File: config.mk
export PLATFORM = ihp-sg13g2
export DESIGN_NAME = decode_execute_stage
export DESIGN_NICKNAME = d
export VERILOG_FILES = /design/src/rtl/pipeline_pkg.sv /design/src/rtl/decode_execute_stage_hazard_unit.sv /design/src/rtl/decode_execute_stage.sv
export SDC_FILE = /design/constraint.sdc
export NUM_CORES = 1
export LEC_CHECK = 0
export ABC_AREA = 1
export BUFFER_PORTS_ARGS = -buffer_cell sg13g2_buf_2
export CAP_MARGIN = 20
export CORE_MARGIN = 20
export CORE_UTILIZATION = 25
export CTS_CLUSTER_SIZE = 8
export DETAILED_ROUTE_END_ITERATION = 8
export GPL_ROUTABILITY_DRIVEN = 0
export PLACE_DENSITY = 0.5
export RECOVER_POWER = 25
export SKIP_LAST_GASP = 1
export SYNTH_ARGS = -nofsm -noshare
export SYNTH_HDL_FRONTEND = slang
export SYNTH_SLANG_ARGS = --single-unit
File: constraint.sdc
create_clock -name clk -period 2.6 [get_ports clk]
set_clock_uncertainty 0.2 [all_clocks]
set_input_delay 0.78 -clock clk [delete_from_list [all_inputs] [get_ports clk]]
set_output_delay 0.78 -clock clk [all_outputs]
set_load 0.01 [all_outputs]
File: src/rtl/pipeline_pkg.sv
// Shared definitions for the decode/execute pipeline boundary:
// result-source encodings, the bundled control word and the zero register index.
package pipeline_pkg;

    localparam logic [1:0] RES_ALU = 2'b00;
    localparam logic [1:0] RES_MEM = 2'b01;
    localparam logic [1:0] RES_PC4 = 2'b10;

    localparam int REG_ZERO = 0;

    // Every decoded control field that travels from decode into execute
    typedef struct packed {
        logic       reg_write;
        logic       mem_write;
        logic       jump;
        logic       branch;
        logic       alu_src;
        logic       jalr;
        logic [1:0] result_src;
        logic [3:0] alu_control;
        logic [2:0] addr_control;
    } ctrl_t;

endpackage

File: src/rtl/decode_execute_stage_hazard_unit.sv
// Load-use detection and front-end stall/flush priority resolution.
// Purely combinational; resolved in the same cycle the inputs appear.
module hazard_unit
    import pipeline_pkg::*;
#(
    parameter int REG_ADDR_WIDTH = 5
) (
    input  logic                      mem_stall,
    input  logic                      pcsrc_e,
    input  logic                      valid_e,
    input  logic                      valid_d,
    input  logic [1:0]                result_src_e,
    input  logic [REG_ADDR_WIDTH-1:0] rd_e,
    input  logic [REG_ADDR_WIDTH-1:0] rs1_d,
    input  logic [REG_ADDR_WIDTH-1:0] rs2_d,
    output logic                      lw_stall,
    output logic                      stall_f,
    output logic                      stall_d,
    output logic                      flush_d,
    output logic                      flush_e
);

    localparam logic [REG_ADDR_WIDTH-1:0] ZERO_IDX = REG_ADDR_WIDTH'(REG_ZERO);

    // A load in execute whose destination feeds the decode instruction.
    // Rs2 is compared even for opcodes without rs2; the extra stall is harmless.
    always_comb begin
        lw_stall = valid_e & valid_d & (result_src_e == RES_MEM) & (rd_e != ZERO_IDX)
                 & ((rd_e == rs1_d) | (rd_e == rs2_d));
    end

    // Priority: memory freeze, then taken transfer (decode is wrong-path), then load-use
    always_comb begin
        stall_f = 1'b0;
        stall_d = 1'b0;
        flush_d = 1'b0;
        flush_e = 1'b0;
        if (mem_stall) begin
            stall_f = 1'b1;
            stall_d = 1'b1;
        end else if (pcsrc_e) begin
            flush_d = 1'b1;
            flush_e = 1'b1;
        end else if (lw_stall) begin
            stall_f = 1'b1;
            stall_d = 1'b1;
            flush_e = 1'b1;
        end
    end

endmodule

File: src/rtl/decode_execute_stage.sv
// ID/EX pipeline register with load-use hazard handling and front-end control.
// Optional build macro PIPE_PERF_COUNTERS_EN adds free-running event counters
// (lw_stall_count, flush_count, mem_stall_count).
module decode_execute_stage
    import pipeline_pkg::*;
#(
    parameter int DATA_WIDTH     = 32,
    parameter int REG_ADDR_WIDTH = 5
) (
    input  logic                      clk,
    input  logic                      rst_n,
    input  logic                      mem_stall,
    input  logic                      PCSrcE,
    input  logic                      ValidD,
    input  logic                      RegWriteD,
    input  logic                      MemWriteD,
    input  logic                      JumpD,
    input  logic                      BranchD,
    input  logic                      ALUSrcD,
    input  logic                      JALRInstrD,
    input  logic [1:0]                ResultSrcD,
    input  logic [3:0]                ALUControlD,
    input  logic [2:0]                AddressingControlD,
    input  logic [DATA_WIDTH-1:0]     RD1D,
    input  logic [DATA_WIDTH-1:0]     RD2D,
    input  logic [DATA_WIDTH-1:0]     PCD,
    input  logic [DATA_WIDTH-1:0]     ImmExtD,
    input  logic [DATA_WIDTH-1:0]     PCPlus4D,
    input  logic [REG_ADDR_WIDTH-1:0] Rs1D,
    input  logic [REG_ADDR_WIDTH-1:0] Rs2D,
    input  logic [REG_ADDR_WIDTH-1:0] RdD,
    output logic                      RegWriteE,
    output logic                      MemWriteE,
    output logic                      JumpE,
    output logic                      BranchE,
    output logic                      ALUSrcE,
    output logic                      JALRInstrE,
    output logic [1:0]                ResultSrcE,
    output logic [3:0]                ALUControlE,
    output logic [2:0]                AddressingControlE,
    output logic [DATA_WIDTH-1:0]     RD1E,
    output logic [DATA_WIDTH-1:0]     RD2E,
    output logic [DATA_WIDTH-1:0]     PCE,
    output logic [DATA_WIDTH-1:0]     ImmExtE,
    output logic [DATA_WIDTH-1:0]     PCPlus4E,
    output logic [REG_ADDR_WIDTH-1:0] Rs1E,
    output logic [REG_ADDR_WIDTH-1:0] Rs2E,
    output logic [REG_ADDR_WIDTH-1:0] RdE,
    output logic                      ValidE,
    output logic                      StallF,
    output logic                      StallD,
    output logic                      FlushD,
    output logic                      FlushE
`ifdef PIPE_PERF_COUNTERS_EN
    ,
    output logic [31:0]               lw_stall_count,
    output logic [31:0]               flush_count,
    output logic [31:0]               mem_stall_count
`endif
);

    ctrl_t                      ctrl_d, ctrl_e;
    logic [DATA_WIDTH-1:0]      rd1_e, rd2_e, pc_e, imm_e, pc4_e;
    logic [REG_ADDR_WIDTH-1:0]  rs1_e, rs2_e, rd_e;
    logic                       valid_e;
    logic                       lw_stall;

    always_comb begin
        ctrl_d = '{reg_write:    RegWriteD,
                   mem_write:    MemWriteD,
                   jump:         JumpD,
                   branch:       BranchD,
                   alu_src:      ALUSrcD,
                   jalr:         JALRInstrD,
                   result_src:   ResultSrcD,
                   alu_control:  ALUControlD,
                   addr_control: AddressingControlD};
    end

    hazard_unit #(
        .REG_ADDR_WIDTH (REG_ADDR_WIDTH)
    ) u_hazard (
        .mem_stall    (mem_stall),
        .pcsrc_e      (PCSrcE),
        .valid_e      (valid_e),
        .valid_d      (ValidD),
        .result_src_e (ctrl_e.result_src),
        .rd_e         (rd_e),
        .rs1_d        (Rs1D),
        .rs2_d        (Rs2D),
        .lw_stall     (lw_stall),
        .stall_f      (StallF),
        .stall_d      (StallD),
        .flush_d      (FlushD),
        .flush_e      (FlushE)
    );

    // ID/EX register: hold under memory stall, bubble (all zero) on flush, else load decode
    always_ff @(posedge clk or negedge rst_n) begin
        if (!rst_n) begin
            ctrl_e  <= '0;
            rd1_e   <= '0;
            rd2_e   <= '0;
            pc_e    <= '0;
            imm_e   <= '0;
            pc4_e   <= '0;
            rs1_e   <= '0;
            rs2_e   <= '0;
            rd_e    <= '0;
            valid_e <= 1'b0;
        end else if (!mem_stall) begin
            if (FlushE) begin
                ctrl_e  <= '0;
                rd1_e   <= '0;
                rd2_e   <= '0;
                pc_e    <= '0;
                imm_e   <= '0;
                pc4_e   <= '0;
                rs1_e   <= '0;
                rs2_e   <= '0;
                rd_e    <= '0;
                valid_e <= 1'b0;
            end else begin
                ctrl_e  <= ctrl_d;
                rd1_e   <= RD1D;
                rd2_e   <= RD2D;
                pc_e    <= PCD;
                imm_e   <= ImmExtD;
                pc4_e   <= PCPlus4D;
                rs1_e   <= Rs1D;
                rs2_e   <= Rs2D;
                rd_e    <= RdD;
                valid_e <= ValidD;
            end
        end
    end

    assign RegWriteE          = ctrl_e.reg_write;
    assign MemWriteE          = ctrl_e.mem_write;
    assign JumpE              = ctrl_e.jump;
    assign BranchE            = ctrl_e.branch;
    assign ALUSrcE            = ctrl_e.alu_src;
    assign JALRInstrE         = ctrl_e.jalr;
    assign ResultSrcE         = ctrl_e.result_src;
    assign ALUControlE        = ctrl_e.alu_control;
    assign AddressingControlE = ctrl_e.addr_control;
    assign RD1E               = rd1_e;
    assign RD2E               = rd2_e;
    assign PCE                = pc_e;
    assign ImmExtE            = imm_e;
    assign PCPlus4E           = pc4_e;
    assign Rs1E               = rs1_e;
    assign Rs2E               = rs2_e;
    assign RdE                = rd_e;
    assign ValidE             = valid_e;

`ifdef PIPE_PERF_COUNTERS_EN
    // Count the winning priority case each edge; counters wrap naturally
    always_ff @(posedge clk or negedge rst_n) begin
        if (!rst_n) begin
            lw_stall_count  <= '0;
            flush_count     <= '0;
            mem_stall_count <= '0;
        end else begin
            if (mem_stall)
                mem_stall_count <= mem_stall_count + 32'd1;
            if (!mem_stall && PCSrcE)
                flush_count <= flush_count + 32'd1;
            if (!mem_stall && !PCSrcE && lw_stall)
                lw_stall_count <= lw_stall_count + 32'd1;
        end
    end
`endif

endmodule

==> impl_metrics.ini, run 1 <==
[status]
outcome = finished, violations left
violations = max-fanout violations

[cells_and_area]
stdcell_count = 1587
fillerInstances = 4651
syn_to_final_growth_pct = 27.1
antennaDiodeCount = 0
drive_above_1_share_pct = 36.2
postLayoutCoreUtil_pct = 32.5
regArea_sq_mm = 0.00936
multi_input_area_sq_mm = 0.00698
fin_nets = 1783

[floorplanning]
dieArea_sq_mm = 0.0941
pin_count = 390
start_util_pct = 25.6
die_y_microns = 307
fp.dieW_microns = 307
core_area_sq_mm = 0.0695
rows = 69
n_tap_cell = 0

[worst_setup_path]
r2r-end = RD2E[0]$_DFFE_PN0N_
cp_max_fo = 3
critPathKind = in -> out
endpoint = StallD
critPathLaunchType = input pin
ff2ff_setup_slack_ns = 0.69
r2r-start = RdE[2]$_DFFE_PN0N_
worstPathRequired_ns = 1.62
reg2reg_depth = 12
end_kind = primary output
crit_path_start = Rs1D[0]
critPathArrivalTime_ns = 1.53

[timing]
fmax_mhz = 398
tightest_slew_ns = 0.330
slew_headroom_pct = 86.8
fin_tns_setup_ns = 0
finalHoldViolations = 0
finalCriticalPeriod_ns = 2.51
setup_viol = 0
period_share_pct = 96.7
maxSlewViolCount = 0
rsz0062_at_grt = no
drv_fanout = 1

[clocking]
clkLatencyLatePin_ns = 0.38
root_buffer = buf_8
cts_made_buffers = 49
cts_tree = built
htree_num_levels = 5
clk_pin_slew_ns = 0.03
clk_path_buf_depth = 3
numClockSinks = 191

[place]
port_buffers = 389
hpwlAfterDp_microns = 42400
placed_cells = 1537

[drt]
antenna_left = 0
wirelength_microns = 50800
drc = 0
vias_per_cell = 5.37
wire_per_inst_microns = 32.0
vias = 8519
drt_iter0_drc = 274
dr.pass1.iters = 4

[yosys]
syn_area_sq_mm = 0.0178
synth_top_cell_by_area = dfrbpq_1
syn_avg_cell_area_sq_um = 16.6
yosysWarnings = 1
synth_seq_cells = 191
ys_types = 18
syn-num-nets = 1268
syn_inst = 1073
synthTopCellsByArea = dfrbpq_1 (53%), nand2_1 (11%), nand3_1 (9.7%)
seq_area_frac_synth_pct = 52.6
synth_top_area_share_pct = 52.6

[power]
switchingPower_w = 0.00142
p_per_area_mw_per_mm2 = 348
p_seq_share_pct = 55.1
power_frac_comb_pct = 10.0
p_sw_share_pct = 18.0
peakVddDrop_mv = 4.51
pwr-share-clk_pct = 34.9
leakagePower_nw = 3060
p_int_w = 0.00644

[global_routing]
first_global_vias = 9805
overflow = 0
grt_max_degree = 17
grt_usage_pct = 7.03
grt_pass1_wl_microns = 74200
antenna_found_initial = 0

[min_path]
hold_path_class = reg -> reg
hold_depth = 2

[job]
max_cap_violations = 0
Yosys cell counts:
| cell type | instances |
|---|---|
| buf_1 | 41 |
| nand2_2 | 124 |
| buf_2 | 25 |
| xor2_1 | 3 |
| buf_16 | 19 |
| nand4_1 | 1 |
| nor2b_1 | 191 |
| nor2_2 | 2 |
| nand2_1 | 265 |
| nor2_1 | 3 |
| nand3_1 | 191 |
| buf_4 | 2 |
| dfrbpq_1 | 191 |
| a21oi_1 | 3 |
| inv_1 | 3 |
| xnor2_1 | 7 |
| nor3_1 | 1 |
| buf_8 | 1 |
worst max-delay path: stages:
cell,delay (ns)
buf_2,0.07
xnor2_1,0.10
nand2_2,0.07
nor2_2,0.07
nand2_2,0.05
nand2_2,0.04
nand2_2,0.15
a21oi_2,0.10
buf_2,0.10
final cells by class:
cell class,instances,share of cell area (%)
repair buffers,552,21.0
clock inverters,1,0.0241
clock buffers,49,6.65
multi-input cells,791,30.9
flip-flops and latches,191,41.4
inverters,3,0.0722
sequential cells by signal, summed over array words and instances (netlist names):
register	count
RegWriteE	1
Rs1E	5
MemWriteE	1
ALUSrcE	1
ResultSrcE	2
ValidE	1
RD1E	32
RD2E	32
ImmExtE	32
BranchE	1
PCPlus4E	32
AddressingControlE	3
JALRInstrE	1
PCE	32
ALUControlE	4
RdE	5
JumpE	1
Rs2E	5
per-layer routing:
layer | track usage [%] | routed length [microns]
Metal5 | 0 | 0
Metal4 | 0.0682 | 233
Metal3 | 14.0 | 28300
Metal2 | 14.0 | 22300
cell families (layout without fill, tap and decap cells):
logic type | after synthesis | after routing | share of synthesized area, %
AND/OR/NAND/NOR | 778 | 778 | 38.2
flip-flops | 191 | 191 | 52.6
buffers and inverters | 91 | 605 | 8.18
XOR/XNOR | 10 | 10 | 0.816
AO/OA/AOI/OAI | 3 | 3 | 0.153
layout by cell type (no fill, tap or decap), drive strengths merged:
master,synthesis,final
a21oi,3,3
buf,88,601
dfrbpq,191,191
inv,3,4
nand2,389,389
nand3,191,191
nand4,1,1
nor2,5,5
nor2b,191,191
nor3,1,1
xnor2,7,7
xor2,3,3
per-stage QoR:
step / hold slack [ns] / setup WS, ns / instance area (sq um) / total power [W]
after floorplan: 0.0977 / 0.0889 / 17800 / 0.00469
after global routing: 0.104 / 0.00660 / 22600 / 0.00813
after detailed placement: 0.0865 / 0.0462 / 21100 / 0.00516
after CTS: 0.0928 / 0.0456 / 22600 / 0.00793
final: 0.0916 / 0.0854 / 22600 / 0.00786
after global placement: 0.0818 / 0.0470 / 21100 / 0.00516
worst min path at each step:
stage | from | end | slack [ns]
final | RD2E[26]$_DFFE_PN0N_ | RD2E[26]$_DFFE_PN0N_ | 0.09
after global routing | RD1E[3]$_DFFE_PN0N_ | RD1E[3]$_DFFE_PN0N_ | 0.10
after floorplan | ImmExtE[29]$_DFFE_PN0N_ | ImmExtE[29]$_DFFE_PN0N_ | 0.1
after detailed placement | RD2E[26]$_DFFE_PN0N_ | RD2E[26]$_DFFE_PN0N_ | 0.09
after global placement | RD2E[27]$_DFFE_PN0N_ | RD2E[27]$_DFFE_PN0N_ | 0.08
after CTS | RD2E[20]$_DFFE_PN0N_ | RD2E[20]$_DFFE_PN0N_ | 0.09
power by group through the flow:
stage / sequential (W) / combinational [W] / clock [W]
after floorplan: 0.00438 / 0.000313 / 0
final: 0.00433 / 0.000782 / 0.00274
after detailed placement: 0.00436 / 0.000797 / 0
after global routing: 0.00435 / 0.000864 / 0.00291
after global placement: 0.00436 / 0.000796 / 0
after CTS: 0.00433 / 0.000799 / 0.00279
repair_timing:
item	CTS	global route
endpoints found under the hold margin	0	0
setup buffers	0	0
setup endpoints to repair	0	2
gates resized for setup	0	1
hold buffers	0	0
No activity file was read; power rests on OpenSTA's default activity.
==> run 2: changes to the inputs <==
--- a/config.mk
+++ b/config.mk
@@ -5,7 +5,6 @@
 export SDC_FILE = /design/constraint.sdc
 export NUM_CORES = 1
 export LEC_CHECK = 0
-export ABC_AREA = 1
 export BUFFER_PORTS_ARGS = -buffer_cell sg13g2_buf_2
 export CAP_MARGIN = 20
 export CORE_MARGIN = 20
@@ -13,8 +12,9 @@
 export CTS_CLUSTER_SIZE = 8
 export DETAILED_ROUTE_END_ITERATION = 8
 export GPL_ROUTABILITY_DRIVEN = 0
-export PLACE_DENSITY = 0.5
+export PLACE_DENSITY = 0.49
 export RECOVER_POWER = 25
+export REMOVE_ABC_BUFFERS = 1
 export SKIP_LAST_GASP = 1
 export SYNTH_ARGS = -nofsm -noshare
 export SYNTH_HDL_FRONTEND = slang
==> run 2 against run 1 <==
The run still ends with max-fanout violations unresolved. Sequential power is 5.8% higher. Utilization is 0.050 points higher. Maximum frequency is 1.2% lower. Clock-buffer cell count stayed put. Flip-flop and latch count stayed put.
==> impl_metrics.ini, run 2 <==
[timing]
rsz0062_at_grt = yes
tightest_slew_ns = 0.282
finalCriticalPeriod_ns = 2.54
finalHoldViolations = 0
period_share_pct = 97.9
slew_headroom_pct = 88.8
fmax_mhz = 393
drv_fanout = 1
setup_viol = 0
maxSlewViolCount = 0
fin_tns_setup_ns = 0

[global_routing]
antenna_found_initial = 0
overflow = 0
grt_usage_pct = 7.93
grt_max_degree = 17
grt_pass1_wl_microns = 101000
first_global_vias = 13300

[status]
outcome = finished, violations left
violations = max-fanout violations

[worst_setup_path]
critPathKind = in -> out
slowest_stage = o21ai_1
worstPathRequired_ns = 1.62
critPathMaxStageDelay_ns = 0.13
crit_path_frequent_cell = buf_2
cp_max_fo = 2
critPathLaunchType = input pin
path_cells = buf_2 > xor2_1 > nor3_2 > a22oi_1 > buf_4 > o21ai_1 > buf_2
critPathArrivalTime_ns = 1.56
critPathTopFamily = buffers and inverters
path_buf_inv = 3
end_kind = primary output

[clocking]
htree_num_levels = 5
clk_path_buf_depth = 3
cts_made_buffers = 49
cts_tree = built
clkLatencyLatePin_ns = 0.30
ctsHoldBuffers = 0
numClockSinks = 191
root_buffer = buf_16
clk_pin_slew_ns = 0.02

[drt]
drt_iter0_drc = 758
antenna_left = 0
drc = 0
vias_per_cell = 6.40
dr.pass1.iters = 5
wirelength_microns = 69800
wire_per_inst_microns = 36.3
vias = 12300

[cells_and_area]
drive_above_1_share_pct = 24.7
mostFrequentLayoutCell = buf_2
multi_input_area_sq_mm = 0.0104
fillerInstances = 5716
syn_to_final_growth_pct = 28.2
stdcell_count = 1924
final_cell_mix = buf_2 (409), buf_1 (279), nand2_1 (192)
regArea_sq_mm = 0.00936
antennaDiodeCount = 0
fin_nets = 2120

[floorplanning]
start_util_pct = 25.4
n_tap_cell = 0
fp.dieW_microns = 336
dieArea_sq_mm = 0.113
core_area_sq_mm = 0.0859
pin_count = 390
die_y_microns = 336
rows = 77

[power]
p_per_area_mw_per_mm2 = 363
pwr-share-clk_pct = 37.9
p_seq_share_pct = 45.1
leakagePower_nw = 3790
p_sw_share_pct = 22.6
switchingPower_w = 0.00229
p_int_w = 0.00786
peakVddDrop_mv = 5.96
power_frac_comb_pct = 16.9

[yosys]
ys_types = 22
syn_area_sq_mm = 0.0218
synth_seq_cells = 191
syn_inst = 1345
yosysMostFrequentCell = nand2_1
synthTopCellsByArea = dfrbpq_1 (43%), a221oi_1 (13%), or3_1 (11%)
synth_commonest_cells = nand2_1 (192), a21oi_1 (191), a221oi_1 (191), dfrbpq_1 (191), or3_1 (191)
synth_top_area_share_pct = 42.9
synth-main-ff-cell = dfrbpq_1
seq_area_frac_synth_pct = 42.9
yosysWarnings = 1
synth_top_cell_by_area = dfrbpq_1
syn_avg_cell_area_sq_um = 16.2

[min_path]
hold_path_class = reg -> reg

[job]
max_cap_violations = 0

[place]
hpwlAfterDp_microns = 57000
port_buffers = 389
placed_cells = 1873
[run 2: metrics by stage]
step                      hold WS (ns)  total power [W]  utilization [%]  area [sq um]  setup WS [ns]
after floorplan                  0.203          0.00529                -         19700          -2.60
after global placement           0.186          0.00633             29.9         25700         0.0112
after detailed placement         0.185          0.00633             29.9         25700        0.00985
after CTS                        0.196           0.0102             32.5         28000        0.00347
after global routing             0.206           0.0105             32.6         28000        -0.0112
final                            0.192           0.0102             32.6         28000         0.0550
[run 2: worst min-delay path, stage by stage (launching register included)]
cell and delay, ns:
dfrbpq_1 0.17, and2_1 0.09, or3_1 0.07
[run 2: layout make-up]
type                    count  share of cell area (%)
flip-flops and latches    191                    33.4
inverters                   3                  0.0583
clock buffers              49                    7.94
clock inverters             1                  0.0194
multi-input cells         979                    37.0
repair buffers            701                    21.6
[run 2: repair_timing]
item,in CTS,in global routing
hold endpoints to repair,0,0
endpoints found under the setup margin,0,2
setup buffers,0,1
gates resized for setup,0,4
[run 2: logic make-up after synthesis]
| logic type | after synthesis | share of synthesized area (%) |
|---|---|---|
| xor+xnor | 10 | 0.665 |
| buf+inv | 175 | 9.74 |
| simple gates | 584 | 26.0 |
| flops | 191 | 42.9 |
| compound gates | 385 | 20.8 |
[run 2: worst paths after layout]
path,endpoint,slack (ns),depth (start not counted),startpoint
setup / recovery,StallF,0.06,7,Rs1D[2]
hold / removal,ALUControlE[0]$_DFFE_PN0N_,0.19,2,ALUControlE[0]$_DFFE_PN0N_
setup reg to reg,PCE[21]$_DFFE_PN0N_,0.56,8,RdE[2]$_DFFE_PN0N_
hold reg to reg,ALUControlE[0]$_DFFE_PN0N_,0.19,2,ALUControlE[0]$_DFFE_PN0N_
max in group asynchronous,RdE[4]$_DFFE_PN0N_,0.77,4,rst_n
min in group asynchronous,RD1E[10]$_DFFE_PN0N_,0.56,1,rst_n
[run 2: power groups by stage]
stage	clock network [W]	registers [W]	logic (W)
floorplan	0	0.00462	0.000676
global placement	0	0.00461	0.00172
detailed placement	0	0.00460	0.00173
CTS	0.00391	0.00459	0.00173
global route	0.00403	0.00461	0.00188
finish	0.00385	0.00458	0.00172
[run 2: layer usage]
layer   vias up  share of wire [%]  routed length, microns  track usage, %
Metal5        -                  0                       0               0
Metal1     6224                  -                       -               -
Metal3      214                 48                   33700            13.8
Metal4        0                1.6                    1150          0.0227
Metal2     5883                 50                   35000            18.3
==> run 3: changes to the inputs <==
--- a/config.mk
+++ b/config.mk
@@ -15,6 +15,7 @@
 export PLACE_DENSITY = 0.49
 export RECOVER_POWER = 25
 export REMOVE_ABC_BUFFERS = 1
+export SETUP_SLACK_MARGIN = 0.3
 export SKIP_LAST_GASP = 1
 export SYNTH_ARGS = -nofsm -noshare
 export SYNTH_HDL_FRONTEND = slang
==> run 3 against run 2 <==
The flow still finishes with violations (max-fanout violations). Sequential power about the same. Maximum frequency is 0.42% lower. Critical path depth stayed put. Worst hold slack about the same. Sequential share of layout area down 0.26 points. Critical path type unchanged. Global-route usage about the same. Largest power group unchanged. Largest cell class unchanged.
==> impl_metrics.ini, run 3 (same netlist as run 2, synthesis figures left out) <==
[cells_and_area]
syn_to_final_growth_pct = 29.2
final_cell_mix = buf_2 (417), buf_1 (261), nand2_1 (192)
regArea_sq_mm = 0.00936
stdcell_count = 1930
mostFrequentLayoutCell = buf_2
drive_above_1_share_pct = 26.0
fin_nets = 2126
antennaDiodeCount = 0
multi_input_area_sq_mm = 0.0104
fillerInstances = 5702

[place]
port_buffers = 389
placed_cells = 1873
hpwlAfterDp_microns = 57000

[job]
max_cap_violations = 0

[power]
p_seq_share_pct = 44.9
peakVddDrop_mv = 5.93
leakagePower_nw = 3790
p_int_w = 0.00790
p_per_area_mw_per_mm2 = 361
power_w = 0.0102
p_sw_share_pct = 22.5
power_frac_comb_pct = 17.3
pwr-share-clk_pct = 37.8
switchingPower_w = 0.00229

[clocking]
clk_pin_slew_ns = 0.02
htree_num_levels = 5
cts_tree = built
clkLatencyLatePin_ns = 0.30
numClockSinks = 191
root_buffer = buf_16
cts_made_buffers = 49
clk_path_buf_depth = 3

[timing]
drv_fanout = 1
setup_viol = 0
period_share_pct = 98.3
finalCriticalPeriod_ns = 2.56
tightest_slew_ns = 0.295
rsz0062_at_grt = yes
slew_headroom_pct = 88.2
fmax_mhz = 391
finalHoldViolations = 0
maxSlewViolCount = 0

[floorplanning]
core_area_sq_mm = 0.0859
fp.dieW_microns = 336
rows = 77
die_y_microns = 336
start_util_pct = 25.4
n_tap_cell = 0
pin_count = 390
dieArea_sq_mm = 0.113

[worst_setup_path]
critPathKind = in -> out
end_kind = primary output
critPathLaunchType = input pin
cp_max_fo = 2
worstPathRequired_ns = 1.62
critPathArrivalTime_ns = 1.58

[drt]
dr.pass1.iters = 5
vias = 12300
wire_per_inst_microns = 36.2
vias_per_cell = 6.38
drc = 0
antenna_left = 0
drt_iter0_drc = 745
wirelength_microns = 69900

[status]
outcome = finished, violations left
violations = max-fanout violations

[min_path]
hold_path_class = reg -> reg

[global_routing]
grt_max_degree = 17
antenna_found_initial = 0
grt_pass1_wl_microns = 101000
overflow = 0
first_global_vias = 13300
grt_usage_pct = 7.93
run 3: final timing paths:
path	start	end	slack, ns	cells past startpoint
hold reg to reg	ALUControlE[0]$_DFFE_PN0N_	ALUControlE[0]$_DFFE_PN0N_	0.19	2
hold / removal	ALUControlE[0]$_DFFE_PN0N_	ALUControlE[0]$_DFFE_PN0N_	0.19	2
setup / recovery	Rs1D[2]	StallF	0.04	7
max in group asynchronous	rst_n	ImmExtE[23]$_DFFE_PN0N_	0.76	4
min in group asynchronous	rst_n	RD1E[10]$_DFFE_PN0N_	0.56	1
setup reg to reg	RdE[2]$_DFFE_PN0N_	PCE[21]$_DFFE_PN0N_	0.54	8
run 3: repair_timing:
item                                    CTS  global route
gates resized for setup                   2            48
hold buffers                              0             0
endpoints found under the setup margin    3           166
pin swaps                                 5             0
endpoints found under the hold margin     0             0
setup buffers                             7             0
gates cloned                              0             0
run 3: stage by stage:
step	cell area, sq um	util (%)	setup TNS, ns	worst slack (ns)	hold slack [ns]
after floorplan	19700	-	-357.93	-2.60	0.203
after global placement	25700	29.9	0	0.0112	0.186
after detailed placement	25700	29.9	0	0.00985	0.185
after CTS	28000	32.6	0	0.0399	0.196
after global routing	28200	32.8	-0.0184	-0.00939	0.206
final	28200	32.8	0	0.0443	0.192
run 3: metal layers:
layer	GRT usage, %	routed length (microns)	vias up
Metal5	0	8	-
Metal4	0.0227	1450	2
Metal3	13.8	33700	237
Metal2	18.3	34800	5833
Metal1	-	-	6240
run 3: power by group through the flow:
stage          Combinational (W)  Clock (W)  Sequential, W
2_1_floorplan           0.000676          0        0.00462
3_3_place_gp             0.00172          0        0.00461
3_5_place_dp             0.00173          0        0.00460
4_1_cts                  0.00174    0.00391        0.00459
5_1_grt                  0.00193    0.00403        0.00461
6_report                 0.00176    0.00385        0.00458
run 3: critical path, cell delays in order:
cell and delay (ns):
buf_2 0.07, xor2_1 0.12, nor3_2 0.12, a22oi_1 0.11, buf_4 0.12, o21ai_1 0.13
buf_2 0.12
run 3: layout make-up:
cell class | instances | share of cell area, %
sequential | 191 | 33.2
clock inverter | 1 | 0.0193
multi-input combinational | 979 | 36.7
inverter | 3 | 0.0643
clock buffer | 49 | 7.88
timing repair buffer | 707 | 22.2
